$ cat config.mk
export PLATFORM = ihp-sg13g2
export DESIGN_NAME = muldiv_unit
export DESIGN_NICKNAME = d
export VERILOG_FILES = /design/src/rtl/muldiv_unit.sv
export SDC_FILE = /design/constraint.sdc
export NUM_CORES = 1
export LEC_CHECK = 0
export ABC_AREA = 1
export BUFFER_PORTS_ARGS = -buffer_cell sg13g2_buf_2
export CAP_MARGIN = 20
export CORE_MARGIN = 24
export CORE_UTILIZATION = 57
export CTS_CLUSTER_DIAMETER = 60
export DETAILED_ROUTE_END_ITERATION = 12
export PLACE_DENSITY = 0.79
export SETUP_SLACK_MARGIN = 0.02
export SYNTH_ARGS = -nofsm -noshare
export SYNTH_HDL_FRONTEND = slang
export SYNTH_SLANG_ARGS = --single-unit
export TNS_END_PERCENT = 100
$ cat constraint.sdc
create_clock -name clk -period 4.8 [get_ports clk]
set_clock_uncertainty 0.1 [all_clocks]
set_input_delay 1.2 -clock clk [delete_from_list [all_inputs] [get_ports clk]]
set_output_delay 1.2 -clock clk [all_outputs]
set_load 0.005 [all_outputs]
$ cat src/rtl/muldiv_unit.sv
// Iterative RV32M/RV64M multiply/divide unit: shift-add multiply, restoring divide, one bit per cycle.
// Ports: clk, rst (async, active-low), start/flush/md_op (active-low), opr_1/opr_2 in; busy/done (active-low), result out.
// Optional MULDIV_EARLY_OUT_EN: multiply finishes as soon as the multiplier runs out of set bits.
module muldiv_unit #(
    parameter int XLEN  = 32,
    parameter int CNT_W = $clog2(XLEN) + 1
) (
    input  logic            clk,
    input  logic            rst,
    input  logic            start,
    input  logic            flush,
    input  logic [7:0]      md_op,
    input  logic [XLEN-1:0] opr_1,
    input  logic [XLEN-1:0] opr_2,
    output logic            busy,
    output logic            done,
    output logic [XLEN-1:0] result
);
    localparam int W2 = 2 * XLEN;
    localparam logic [XLEN-1:0] MIN_NEG = {1'b1, {(XLEN-1){1'b0}}};

    typedef enum logic [1:0] {
        S_IDLE,
        S_CALC,
        S_DONE
    } state_e;

    state_e           state_q, state_d;
    logic [W2-1:0]    acc_q, acc_d;
    logic [W2-1:0]    mcand_q, mcand_d;
    logic [XLEN-1:0]  mplier_q, mplier_d;
    logic [XLEN-1:0]  rem_q, rem_d;
    logic [XLEN-1:0]  quo_q, quo_d;
    logic [XLEN-1:0]  dvsr_q, dvsr_d;
    logic [XLEN-1:0]  result_q, result_d;
    logic [CNT_W-1:0] cnt_q, cnt_d;
    logic             is_mul_q, is_mul_d;
    logic             is_hi_q, is_hi_d;
    logic             is_rem_q, is_rem_d;
    logic             neg_q, neg_d;

    // op decode
    logic [7:0]      oh;
    logic            one_hot;
    logic            dec_mul, dec_hi, dec_rem;
    logic            sgn_a, sgn_b;
    logic            neg_a, neg_b;
    logic [XLEN-1:0] mag_a, mag_b;

    always_comb begin
        oh      = ~md_op;
        one_hot = (oh != 8'd0) && ((oh & (oh - 8'd1)) == 8'd0);
        dec_mul = 1'b0;
        dec_hi  = 1'b0;
        dec_rem = 1'b0;
        sgn_a   = 1'b0;
        sgn_b   = 1'b0;
        if (one_hot) begin
            unique case (1'b1)
                oh[7]: begin dec_mul = 1'b1; sgn_a = 1'b1; sgn_b = 1'b1; end
                oh[6]: begin dec_mul = 1'b1; dec_hi = 1'b1; sgn_a = 1'b1; sgn_b = 1'b1; end
                oh[5]: begin dec_mul = 1'b1; dec_hi = 1'b1; sgn_a = 1'b1; end
                oh[4]: begin dec_mul = 1'b1; dec_hi = 1'b1; end
                oh[3]: begin sgn_a = 1'b1; sgn_b = 1'b1; end
                oh[2]: ;
                oh[1]: begin dec_rem = 1'b1; sgn_a = 1'b1; sgn_b = 1'b1; end
                oh[0]: dec_rem = 1'b1;
                default: ;
            endcase
        end
        neg_a = sgn_a & opr_1[XLEN-1];
        neg_b = sgn_b & opr_2[XLEN-1];
        mag_a = neg_a ? -opr_1 : opr_1;
        mag_b = neg_b ? -opr_2 : opr_2;
    end

    // one iteration of each algorithm
    logic [W2-1:0]   acc_n, prod;
    logic [XLEN:0]   rem_sh, sub;
    logic            ge;
    logic [XLEN-1:0] rem_n, quo_n, mplier_n, calc_res;
    logic            last;

    always_comb begin
        acc_n    = mplier_q[0] ? acc_q + mcand_q : acc_q;
        // sign applied to the full product so the high half is correct
        prod     = neg_q ? -acc_n : acc_n;
        mplier_n = mplier_q >> 1;
        rem_sh   = {rem_q, quo_q[XLEN-1]};
        sub      = rem_sh - {1'b0, dvsr_q};
        // partial remainder is always < divisor, so a borrow means rem_sh < divisor
        ge       = ~sub[XLEN];
        rem_n    = ge ? sub[XLEN-1:0] : rem_sh[XLEN-1:0];
        quo_n    = {quo_q[XLEN-2:0], ge};
        if (is_mul_q)
            calc_res = is_hi_q ? prod[W2-1:XLEN] : prod[XLEN-1:0];
        else if (is_rem_q)
            calc_res = neg_q ? -rem_n : rem_n;
        else
            calc_res = neg_q ? -quo_n : quo_n;
        last = (cnt_q == CNT_W'(1));
`ifdef MULDIV_EARLY_OUT_EN
        last = last | (is_mul_q && (mplier_n == '0));
`endif
    end

    always_comb begin
        state_d  = state_q;
        acc_d    = acc_q;
        mcand_d  = mcand_q;
        mplier_d = mplier_q;
        rem_d    = rem_q;
        quo_d    = quo_q;
        dvsr_d   = dvsr_q;
        result_d = result_q;
        cnt_d    = cnt_q;
        is_mul_d = is_mul_q;
        is_hi_d  = is_hi_q;
        is_rem_d = is_rem_q;
        neg_d    = neg_q;
        unique case (state_q)
            S_IDLE: begin
                if (flush && !start && one_hot) begin
                    is_mul_d = dec_mul;
                    is_hi_d  = dec_hi;
                    is_rem_d = dec_rem;
                    neg_d    = dec_rem ? neg_a : (neg_a ^ neg_b);
                    cnt_d    = CNT_W'(XLEN);
                    acc_d    = '0;
                    mcand_d  = {{XLEN{1'b0}}, mag_a};
                    mplier_d = mag_b;
                    rem_d    = '0;
                    quo_d    = mag_a;
                    dvsr_d   = mag_b;
                    state_d  = S_CALC;
                    if (!dec_mul && (opr_2 == '0)) begin
                        result_d = dec_rem ? opr_1 : '1;
                        state_d  = S_DONE;
                    end else if (!dec_mul && sgn_a && (opr_1 == MIN_NEG)
                                 && (opr_2 == '1)) begin
                        result_d = dec_rem ? '0 : MIN_NEG;
                        state_d  = S_DONE;
                    end
`ifdef MULDIV_EARLY_OUT_EN
                    else if (dec_mul && (mag_b == '0)) begin
                        result_d = '0;
                        state_d  = S_DONE;
                    end
`endif
                end
            end
            S_CALC: begin
                if (!flush) begin
                    state_d = S_IDLE;
                end else begin
                    cnt_d = cnt_q - CNT_W'(1);
                    if (is_mul_q) begin
                        acc_d    = acc_n;
                        mcand_d  = mcand_q << 1;
                        mplier_d = mplier_n;
                    end else begin
                        rem_d = rem_n;
                        quo_d = quo_n;
                    end
                    if (last) begin
                        result_d = calc_res;
                        state_d  = S_DONE;
                    end
                end
            end
            S_DONE: state_d = S_IDLE;
            default: state_d = S_IDLE;
        endcase
    end

    always_ff @(posedge clk or negedge rst) begin
        if (!rst) begin
            state_q  <= S_IDLE;
            acc_q    <= '0;
            mcand_q  <= '0;
            mplier_q <= '0;
            rem_q    <= '0;
            quo_q    <= '0;
            dvsr_q   <= '0;
            result_q <= '0;
            cnt_q    <= '0;
            is_mul_q <= 1'b0;
            is_hi_q  <= 1'b0;
            is_rem_q <= 1'b0;
            neg_q    <= 1'b0;
        end else begin
            state_q  <= state_d;
            acc_q    <= acc_d;
            mcand_q  <= mcand_d;
            mplier_q <= mplier_d;
            rem_q    <= rem_d;
            quo_q    <= quo_d;
            dvsr_q   <= dvsr_d;
            result_q <= result_d;
            cnt_q    <= cnt_d;
            is_mul_q <= is_mul_d;
            is_hi_q  <= is_hi_d;
            is_rem_q <= is_rem_d;
            neg_q    <= neg_d;
        end
    end

    assign busy   = (state_q == S_IDLE);
    assign done   = (state_q != S_DONE);
    assign result = result_q;

endmodule
* After elaboration in Yosys (flattened, before gate mapping)
Index checks and enable logic that the tools add are counted.
** Storage, ports and cells
- Register bits :: 300
- Input port bits :: 76
- Output and inout port bits :: 34
- Logic and storage cells :: 136
** Cells by class
- Add/subtract/negate cells :: 9
- Equality and inequality tests :: 12
- Muxes and demuxes :: 76
- Bitwise logic cells :: 6
- Reductions and logical operators :: 20
** Operator list (number)
- $mux W32 :: 24
- $mux W64 :: 8
- $pmux W32 S2 :: 4
- $pmux W64 S2 :: 2
- $neg A32 Y32 :: 4
- $add A64 B64 Y64 :: 1
- $eq A32 B32 Y1 const B :: 2
- $neg A64 Y64 :: 1
- $sub A33 B32 Y33 :: 1
- $logic_not A32 Y1 :: 1
- $mux W1 :: 29
- $mux W6 :: 2
- $pmux W6 S2 :: 1
- $mux W2 :: 5
- $ne A2 B2 Y1 const B :: 5
- $and A8 B8 Y8 :: 1
- $logic_not A8 Y1 :: 1
- $not A8 Y8 :: 1
- $reduce_and A4 Y1 :: 2
- $reduce_bool A8 Y1 :: 1
- $sub A8 B1 Y8 const B :: 1
- $logic_and A1 B1 Y1 :: 7
- $eq A6 B1 Y1 const B :: 1
- $sub A6 B1 Y6 const B :: 1
- other kinds (14) :: 17

* Logic depth before layout (Yosys ltp)
Gate-level depths: netlist of run 1.
- Depth after elaboration :: 16
- Mapped depth :: 56
- Depth with buffers taken out :: 56

* Worst setup path after synthesis of run 1
No wires, ideal clock.
- Path type :: in2reg
- Start :: input port opr_1[0]
- End :: register result_q[31] (netlist: result[31])
- Library setup time :: 0.118 ns
- Arrival time :: 4.684 ns
- Required time :: 4.582 ns
- Setup slack :: -0.102 ns
- Stages :: 50
- Path buffers :: 2
- Cells stage by stage :: buf_8 -> inv_4 -> nand3_1 -> nand2b_1 -> nor2_1 -> inv_1 -> nor2_1 -> inv_2 -> nor2_2 -> nand2_2 -> nor2_1 -> nand2_1 -> nor2_1 -> inv_2 -> nor2_1 -> nand2_1 -> nor2_1 -> inv_1 -> [14 not listed] -> nor2_1 -> inv_2 -> nor2_1 -> inv_1 -> nor2_2 -> inv_1 -> nor2_2 -> nand2_2 -> nor2_2 -> nand2_2 -> nor4_1 -> or3_2 -> nand2_2 -> buf_8 -> a221oi_1 -> nand2_1 -> nor2b_2 -> nor2b_2
** RTL lines
- start, declared :: RTL line 13 : input logic [XLEN-1:0] opr_1,
- end signal, assigned :: RTL line 199 : result_q <= result_d;
- end, declared :: RTL line 35 : logic [XLEN-1:0] result_q, result_d;

* Worst setup path after layout of run 1
- Start :: register acc_q[0]
- End :: register result_q[20] (netlist: result[20])
** Between the ends
- Cells in the longest elaborated chain, start to end :: 9
** RTL lines
- start, declared :: RTL line 29 : logic [W2-1:0] acc_q, acc_d;
- start signal, assigned :: RTL line 179 : acc_q <= '0;
- start signal, assigned :: RTL line 193 : acc_q <= acc_d;
- $add A64 B64 Y64 :: RTL line 85 : acc_n = mplier_q[0] ? acc_q + mcand_q : acc_q;
- $mux W64 (*) :: RTL line 85
- $neg A64 Y64 :: RTL line 87 : prod = neg_q ? -acc_n : acc_n;
- $mux W64 (*) :: RTL line 87
- $mux W32 (*) :: RTL line 96 : calc_res = is_hi_q ? prod[W2-1:XLEN] : prod[XLEN-1:0];
- $mux W32 (*) :: RTL line 95 : if (is_mul_q)
- $mux W32 (*) :: RTL line 165 : if (last) begin
- $mux W32 (*) :: RTL line 153 : if (!flush) begin
- $pmux W32 S2 (*) :: RTL line 121 : unique case (state_q)
Every way passes the cells marked *; elsewhere a longest branch is shown, timed or not. The select of a mux whose other input is x is not followed.
A chain may end at the register's enable or synchronous reset.

==> results of run 1 <==
## final cells by class
class | instances | area (µm²) | share of cell area, %
Clock inverter | 14 | 99.8 | 0.201
Clock buffer | 67 | 2730 | 5.50
Sequential cell | 300 | 14700 | 29.6
Timing Repair Buffer | 778 | 6050 | 12.2
Inverter | 460 | 2590 | 5.21
Multi-Input combinational cell | 2563 | 23500 | 47.3
## final timing paths
path | cells after the start | slack [ns] | start | to
worst max-delay path | 61 | -0.31 | acc_q[0] | result[20]
worst max register to register | 61 | -0.31 | acc_q[0] | result[20]
min in group asynchronous | 1 | 1.01 | rst | mcand_q[25]
worst min-delay path | 2 | 0.19 | rem_q[14] | rem_q[14]
max in group asynchronous | 6 | 2.45 | rst | dvsr_q[6]
worst min register to register | 2 | 0.19 | rem_q[14] | rem_q[14]
## Yosys cell counts, types with 43 or more instances
| cell | count | area (µm²) |
|---|---|---|
| sg13g2_nand2_1 | 641 | 4650 |
| sg13g2_nor3_1 | 43 | 390 |
| sg13g2_buf_1 | 162 | 1180 |
| sg13g2_nor2_1 | 375 | 2720 |
| sg13g2_inv_1 | 443 | 2410 |
| sg13g2_nand2b_1 | 67 | 608 |
| sg13g2_a21oi_1 | 379 | 3440 |
| sg13g2_xnor2_1 | 99 | 1440 |
| sg13g2_o21ai_1 | 370 | 3360 |
| sg13g2_dfrbpq_1 | 300 | 14700 |
| sg13g2_nand3_1 | 183 | 1660 |
| sg13g2_a22oi_1 | 102 | 1110 |
| sg13g2_nand3b_1 | 44 | 559 |
| sg13g2_nor2b_1 | 53 | 481 |
## state kept, by name (all words and copies together), names as in the netlist, 2 cells and up
signal    flops
rem_q        32
mplier_q     32
state_q       2
result       32
quo_q        32
cnt_q         6
dvsr_q       32
mcand_q      64
acc_q        64
## cell usage in the layout, fill, tap and decap left out, drive strengths merged
cell type and n:
buf 845, nand2 674, inv 474, nor2 391, a21oi 384, o21ai 370
dfrbpq 300, nand3 183, a22oi 102, xnor2 99, nand2b 69, nor2b 58
nor3 52, nand3b 44, xor2 39, a21o 25, and2 23, nand4 15
a221oi 13, or2 5, mux2 5, and3 5, nor4 5, or3 2
## kinds of logic after synthesis
| kind of cell | after synthesis |
|---|---|
| AND/OR/NAND/NOR | 1526 |
| AO/OA/AOI/OAI | 894 |
| buffers and inverters | 672 |
| flip-flops | 300 |
| XOR/XNOR | 138 |
| multiplexers | 5 |
## routing by layer
layer / global-route usage (%) / vias to the layer above / part of all wire [%]
Metal1: - / 13000 / -
Metal2: 31.8 / 11800 / 47
Metal3: 19.9 / 1541 / 42
Metal4: 0.966 / 31 / 11
Metal5: 0.0300 / - / 0.18
## repair_timing
item,CTS,global route
resized for setup,8,133
pin swaps,7,83
setup endpoints to repair,31,36
setup buffers,6,203
## worst max-delay path: cells and delay by family, from the launching register on
family | cells | cell delay [ns]
flip-flops | 1 | 0.22
buffers and inverters | 36 | 2.52
AO/OA/AOI/OAI | 5 | 0.42
XOR/XNOR | 1 | 0.14
AND/OR/NAND/NOR | 19 | 1.58
## report_power, final
group	internal [mW]	switching, mW
Clock	1.82	0.887
Sequential	4.45	0.487
Combinational	1.70	3.04
==> metrics, run 1 <==
Synth cell types 38; Detail Route Metal3 WL 45400 µm; Cell Pwr Density 249 nW/µm²; setup slack at placement -0.428 ns; Clock Tree Root sg13g2_buf_8; initial core utilization 57.9%; layout overhead on the synthesized area 17.4%; full die area 103000 µm²; global-route congestion overflow total 0; fraction of the cycle the final worst path needs 106%; outcome complete, but fails checks; cell count after synthesis 3535; Die X-Extent 320 µm; kind of path behind the tightest hold check register to register; synthesized-area fraction occupied by ao, oa, aoi and oai cells 20.0%; vias per cell 6.31; Final Worst Setup Slack -0.311 ns; post-layout minimum cycle time 5.11 ns; tap cells 0; half-perimeter wire length after placement 83600 µm; register area share after synthesis 34.7%; Net count, final 4234; CTS tree done; transition time at the pin with the least slew margin 0.455 ns; setup repair after global routing missed its margin true; multiplexer share of the synthesized area 0.214%; element type at the critical path start register; Metal4 wirelength from detailed routing 11800 µm; Pleak 1740 nW; count of antenna-violating nets left after detailed routing 0; wire length on Metal2 51500 µm; global routing usage summed across all routing layers 12.9%; Clk Latency, worst-skew pair 0.34 ns; relative slew slack 81.8%; setup_tns -1.49 ns; power after layout 12.4 mW; DIE HEIGHT 320 µm; number of sinks on the clock net 300; antenna violations before repair 0; maximum single-stage delay on the critical path 0.22 ns; Syn Nets 3611; final core area utilization 68.0%; fill cell count 3745; non-filler instance count after layout 4182; clock-pin slew on the worst setup and hold paths 0.03 ns; Final Cell Area 49700 µm²; arrival time at the worst endpoint 5.22 ns; share of synthesized cell area in and, or, nand and nor gates 29.3%; Final Hold Fails 0; violations in the final reports setup timing; vias in the first global route 23500; Placed Cells incl. Taps 3913; number of max-fanout violations in the final report 0; combinational family with the most area after synthesis simple AND/OR/NAND/NOR gates; CTS Hold Bufs 0; Post-Synthesis Cell Area 42300 µm²; DR DRC count 0; number of flip-flops and latches in the synthesized netlist 300; global-route wire length before repair 158000 µm; number of max-cap violations 0; Worst Setup Path Type register to register; share of post-route cells with drive strength above 1 10.5%; I/O Pins 110; maximum ir drop on the vdd rail 12.9 mV; RD Place Congestion 0.521; core footprint 73000 µm²; average wire per standard cell 26.0 µm; number of violations reported at the end of detailed-routing iteration 0 2131; worst path required time 4.91 ns; timing-limited maximum frequency 196 MHz; Synth Flop Type sg13g2_dfrbpq_1; placed standard-cell area 44900 µm²; element type at the critical path end register; xor and xnor area share after synthesis 4.73%; number of warnings reported in the yosys synthesis log 1; average instance area after synthesis 12.0 µm²; pin count of the biggest net entering global routing 9; slowest CP cell sg13g2_dfrbpq_1; total clock buffers created by CTS 55; cell type with the highest occurrence count on the critical path sg13g2_buf_1; Port Buffer Count 109; Vias 26400; maximum net fanout on the critical path 3; endpoints failing setup 15; Worst Hold Slack 0.189 ns; maximum count of clock buffers along a single path 3; Std-Cell Rows 71; drt pass-1 iters 5; number of diodes added for antenna fixing 0; final-report max-slew violation count 0; total number of H-tree levels 3; final wirelength 109000 µm
No activity file was read; power rests on OpenSTA's default activity.
==> inputs of run 2 (changes only) <==
Settings changed: CTS_CLUSTER_DIAMETER 60 to default, MAX_ROUTING_LAYER from default to Metal4.
==> run 2 against run 1 <==
  * The flow still finishes with violations (setup timing)
  * Largest power group unchanged
  * Via count is essentially flat
  * Sequential power is essentially flat
  * Critical path depth shrank 10
  * Worst setup slack gained 0.092 ns
  * Die area is the same
  * Non-clock buffer count grew 1
  * Largest cell class unchanged
  * Fmax grew 1.8%
  * Global-route usage grew 4.8 points
  * Utilization shrank 1.0 points
  * Critical endpoint is now mplier_q[10]
  * Clock power shrank 21%
==> metrics, run 2 (synthesis gave the netlist of run 1 again) <==
global routing usage summed across all routing layers 17.7%; core footprint 73000 µm²; global-route wire length before repair 158000 µm; element type at the critical path end register; maximum single-stage delay on the critical path 0.17 ns; Final Worst Setup Slack -0.219 ns; drt pass-1 iters 6; final-report max-slew violation count 0; kind of path behind the tightest hold check register to register; Port Buffer Count 109; number of violations reported at the end of detailed-routing iteration 0 2181; arrival time at the worst endpoint 5.11 ns; final core area utilization 67.0%; maximum count of clock buffers along a single path 3; Std-Cell Rows 71; cell type with the highest occurrence count on the critical path sg13g2_buf_1; highest-count cells in the layout ignoring fill and taps sg13g2_buf_1 (617), sg13g2_nand2_1 (597), sg13g2_inv_1 (431); number of sinks on the clock net 300; CTS tree done; count of antenna-violating nets left after detailed routing 0; antenna violations before repair 0; placed standard-cell area 44900 µm²; final wirelength 109000 µm; DIE HEIGHT 320 µm; tap cells 0; RD Place Congestion 0.645; number of max-cap violations 0; Vias 26400; DR DRC count 0; post-layout minimum cycle time 5.02 ns; global-route congestion overflow total 0; transition time at the pin with the least slew margin 0.443 ns; total number of H-tree levels 3; average wire per standard cell 26.3 µm; setup slack at placement -0.428 ns; Largest regs acc_q x64, mcand_q x64; slowest CP cell sg13g2_or3_1; number of max-fanout violations in the final report 0; half-perimeter wire length after placement 83600 µm; clock-pin slew on the worst setup and hold paths 0.03 ns; Clock Tree Root sg13g2_buf_8; setup repair after global routing missed its margin true; share of post-route cells with drive strength above 1 10.4%; number of diodes added for antenna fixing 0; fraction of the cycle the final worst path needs 105%; worst path required time 4.89 ns; outcome complete, but fails checks; Pleak 1760 nW; Placed Cells incl. Taps 3913; Final Cell Area 48900 µm²; layout overhead on the synthesized area 15.6%; initial core utilization 57.9%; Final Hold Fails 0; Cell Pwr Density 241 nW/µm²; Clk Latency, worst-skew pair 0.33 ns; Die X-Extent 320 µm; endpoints failing setup 16; maximum ir drop on the vdd rail 9.20 mV; Net count, final 4227; relative slew slack 82.3%; pin count of the biggest net entering global routing 9; violations in the final reports setup timing; maximum net fanout on the critical path 2; I/O Pins 110; vias in the first global route 23400; non-filler instance count after layout 4152; most common library cell in the layout ignoring fill and taps sg13g2_buf_1; total clock buffers created by CTS 47; element type at the critical path start input pin; Worst Setup Path Type input pin to register; full die area 103000 µm²; vias per cell 6.36; timing-limited maximum frequency 199 MHz
-- run 2: changes by cell type in the layout (fill, tap and decap cells not counted), sizes merged --
cell  delta
buf     -17
inv     -13
-- run 2: cell type report --
class,instances,area [µm²]
clock buffer,49,2030
clock inverter,1,10.9
inverter,460,2600
timing repair buffer,779,6140
multi-input combinational,2563,23500
fill,3816,24100
sequential,300,14700
-- run 2: through the flow --
stage | total power, mW | hold WS, ns | TNS (ns)
final | 11.8 | 0.191 | -1.76
after global routing | 12.4 | 0.206 | -9.97
after CTS | 11.5 | 0.192 | 0
after detailed placement | 9.33 | 0.183 | -12.27
after global placement | 9.23 | 0.180 | -10.36
after floorplan | 8.01 | 0.168 | 0
-- run 2: repair_timing --
| item | 4_1_cts | 5_1_grt |
|---|---|---|
| endpoints found under the hold margin | 0 | 0 |
| resized for setup | 4 | 158 |
| setup endpoints to repair | 31 | 39 |
| pin swaps | 5 | 93 |
| hold buffers | 0 | 0 |
| setup buffers | 6 | 191 |
-- run 2: layer usage --
layer	part of all wire [%]	up-vias	wire length (µm)	global-route usage, %
Metal1	-	13000	-	-
Metal2	48	11900	52300	31.8
Metal3	42	1511	45800	19.9
Metal4	10	0	11100	0.826
Metal5	0	-	0	-
-- run 2: final timing paths --
path / startpoint / end / slack, ns / cells past startpoint
worst max register to register: acc_q[1] / result[22] / -0.18 / 55
worst max-delay path: opr_2[0] / mplier_q[10] / -0.22 / 51
worst min register to register: rem_q[20] / rem_q[20] / 0.19 / 2
max in group asynchronous: rst / dvsr_q[11] / 2.40 / 6
worst min-delay path: rem_q[20] / rem_q[20] / 0.19 / 2
min in group asynchronous: rst / quo_q[25] / 1.03 / 1
-- run 2: power breakdown --
| part | switching [mW] | internal, mW |
|---|---|---|
| clock network | 0.787 | 1.35 |
| logic | 3.04 | 1.70 |
| registers | 0.490 | 4.45 |
| total | 4.32 | 7.49 |
-- run 2: critical path, delay by kind of cell --
family                    cells  cell delay, ns
AOI/OAI and AO/OA             1            0.08
xor gates and xnor gates      1            0.15
buffers and inverters        40            2.81
and+or+nand+nor               9            0.84
==> inputs of run 3 (changes only) <==
Settings changed: CELL_PAD_IN_SITES_DETAIL_PLACEMENT from default to 0, CELL_PAD_IN_SITES_GLOBAL_PLACEMENT from default to 2, CORE_UTILIZATION 57 to 35.
==> run 3 against run 2 <==
  * The flow still finishes with violations (setup timing)
  * Clock-buffer cell count unchanged
  * Worst hold slack better by 0.0017 ns
  * Wire length up 9.6%
  * Non-clock buffer count grew 118
  * Fmax shrank 0.59%
  * Utilization is 25 points lower
  * Global-route usage decreased by 4.7 points
  * Flip-flop and latch count did not move
  * Worst setup slack got worse by 0.030 ns
  * Sequential power about the same
  * Critical endpoint is now mplier_q[9]
  * Largest power group unchanged
==> metrics, run 3 (synthesis gave the netlist of run 1 again) <==
outcome complete, but fails checks; violations in the final reports setup timing; placed standard-cell area 45700 µm²; maximum single-stage delay on the critical path 0.16 ns; initial core utilization 35.4%; Die X-Extent 396 µm; most common library cell in the layout ignoring fill and taps sg13g2_buf_1; total clock buffers created by CTS 47; antenna violations before repair 0; Std-Cell Rows 91; DIE HEIGHT 396 µm; transition time at the pin with the least slew margin 0.557 ns; global routing usage summed across all routing layers 13.0%; final-report max-slew violation count 0; average wire per standard cell 28.0 µm; I/O Pins 110; setup slack at placement -0.536 ns; cell type group with the largest total delay on the critical path buffers and inverters; number of max-cap violations 0; drt pass-1 iters 5; number of violations reported at the end of detailed-routing iteration 0 1400; number of diodes added for antenna fixing 0; CTS Hold Bufs 0; number of sinks on the clock net 300; maximum net fanout on the critical path 2; DR DRC count 0; vias per cell 5.91; kind of path behind the tightest hold check register to register; CTS tree done; Clk Latency, worst-skew pair 0.29 ns; full die area 157000 µm²; non-filler instance count after layout 4270; Largest regs acc_q x64, mcand_q x64; element type at the critical path start input pin; core footprint 120000 µm²; layout overhead on the synthesized area 18.7%; maximum count of clock buffers along a single path 3; global-route wire length before repair 171000 µm; fraction of the cycle the final worst path needs 105%; half-perimeter wire length after placement 96400 µm; vias in the first global route 24100; fill cell count 7844; endpoints failing setup 22; element type at the critical path end register; final wirelength 120000 µm; Pleak 4510 nW; Net count, final 4345; timing-limited maximum frequency 198 MHz; Worst Setup Path Type input pin to register; total number of H-tree levels 3; Final Hold Fails 0; Port Buffer Count 109; Clock Tree Root sg13g2_buf_16; clock-pin slew on the worst setup and hold paths 0.02 ns; maximum ir drop on the vdd rail 7.21 mV; RD Place Congestion 0.603; Placed Cells incl. Taps 4014; cell type with the highest occurrence count on the critical path sg13g2_buf_1; share of post-route cells with drive strength above 1 9.41%; setup repair after global routing missed its margin true; Vias 25200; Final Cell Area 50200 µm²; slowest CP cell sg13g2_or3_1; count of antenna-violating nets left after detailed routing 0; worst path required time 4.85 ns; arrival time at the worst endpoint 5.10 ns; number of buffers and inverters on the critical path 45; relative slew slack 77.8%; tap cells 0; Worst Hold Slack 0.192 ns; Final Worst Setup Slack -0.249 ns; Seq. cell area 14700 µm²; area of the multi-input gates 23400 µm²; Cell Pwr Density 241 nW/µm²; pin count of the biggest net entering global routing 9; number of max-fanout violations in the final report 0; post-layout minimum cycle time 5.05 ns; highest-count cells in the layout ignoring fill and taps sg13g2_buf_1 (738), sg13g2_nand2_1 (612), sg13g2_inv_1 (428); global-route congestion overflow total 0
-- run 3: cell count changes in the layout (fill, tap and decap cells not counted), moves of 4 or more --
cell             before  now
sg13g2_buf_1        617  738
sg13g2_buf_2        143  127
sg13g2_nand2_1      597  612
sg13g2_nand2_2       77   62
sg13g2_buf_16        40   53
sg13g2_nor2_1       340  352
sg13g2_nor2_2        51   39
sg13g2_dfrbpq_1     293  298
sg13g2_dfrbpq_2       7    2
sg13g2_inv_2         20   24
-- run 3: worst reg2reg max path, delay by kind of cell, from the launching register on --
kind / cells / stage delay (ns)
buffers and inverters: 37 / 2.42
AND/OR/NAND/NOR: 19 / 1.67
flip-flops: 1 / 0.20
AO/OA/AOI/OAI: 4 / 0.30
XOR/XNOR: 2 / 0.24
-- run 3: final timing paths --
check,startpoint,endpoint,slack [ns],depth (start not counted)
max in group asynchronous,rst,mplier_q[18],2.38,5
min,rem_q[10],rem_q[10],0.19,2
min reg2reg,rem_q[10],rem_q[10],0.19,2
min in group asynchronous,rst,mcand_q[26],1.06,1
max reg2reg,mcand_q[1],result[19],-0.24,62
max,opr_2[0],mplier_q[9],-0.25,55
-- run 3: area by class of cell --
cell class              instances  share of cell area (%)
clock buffers                  49                    4.43
clock inverters                 1                  0.0217
inverters                     460                    5.20
multi-input cells            2563                    46.6
flip-flops and latches        300                    29.3
repair buffers                897                    14.5
-- run 3: where the power goes --
part	internal, mW	switching (mW)	total (mW)
clock	1.49	0.821	2.31
combinational	1.80	3.07	4.88
sequential	4.45	0.484	4.93
total	7.74	4.38	12.1
-- run 3: repair_timing --
| item | 4_1_cts | 5_1_grt |
|---|---|---|
| pin swaps | 18 | 79 |
| gates resized for setup | 18 | 127 |
| endpoints found under the setup margin | 33 | 42 |
| setup buffers | 8 | 201 |
-- run 3: per-layer routing --
layer	wire length, µm	GRT usage, %	vias up
Metal2	58700	21.7	11400
Metal1	-	-	13200
Metal5	0	-	-
Metal3	56000	16.4	611
Metal4	5010	0.0564	0
-- run 3: per-stage QoR --
step	TNS (ns)	total power, mW	utilization (%)
4_1_cts	-1.45	12.0	40.2
6_report	-2.02	12.1	42.0
3_5_place_dp	-16.58	9.68	38.2
3_3_place_gp	-16.04	9.67	38.2
5_1_grt	-13.60	12.9	42.0
2_1_floorplan	0	8.01	-
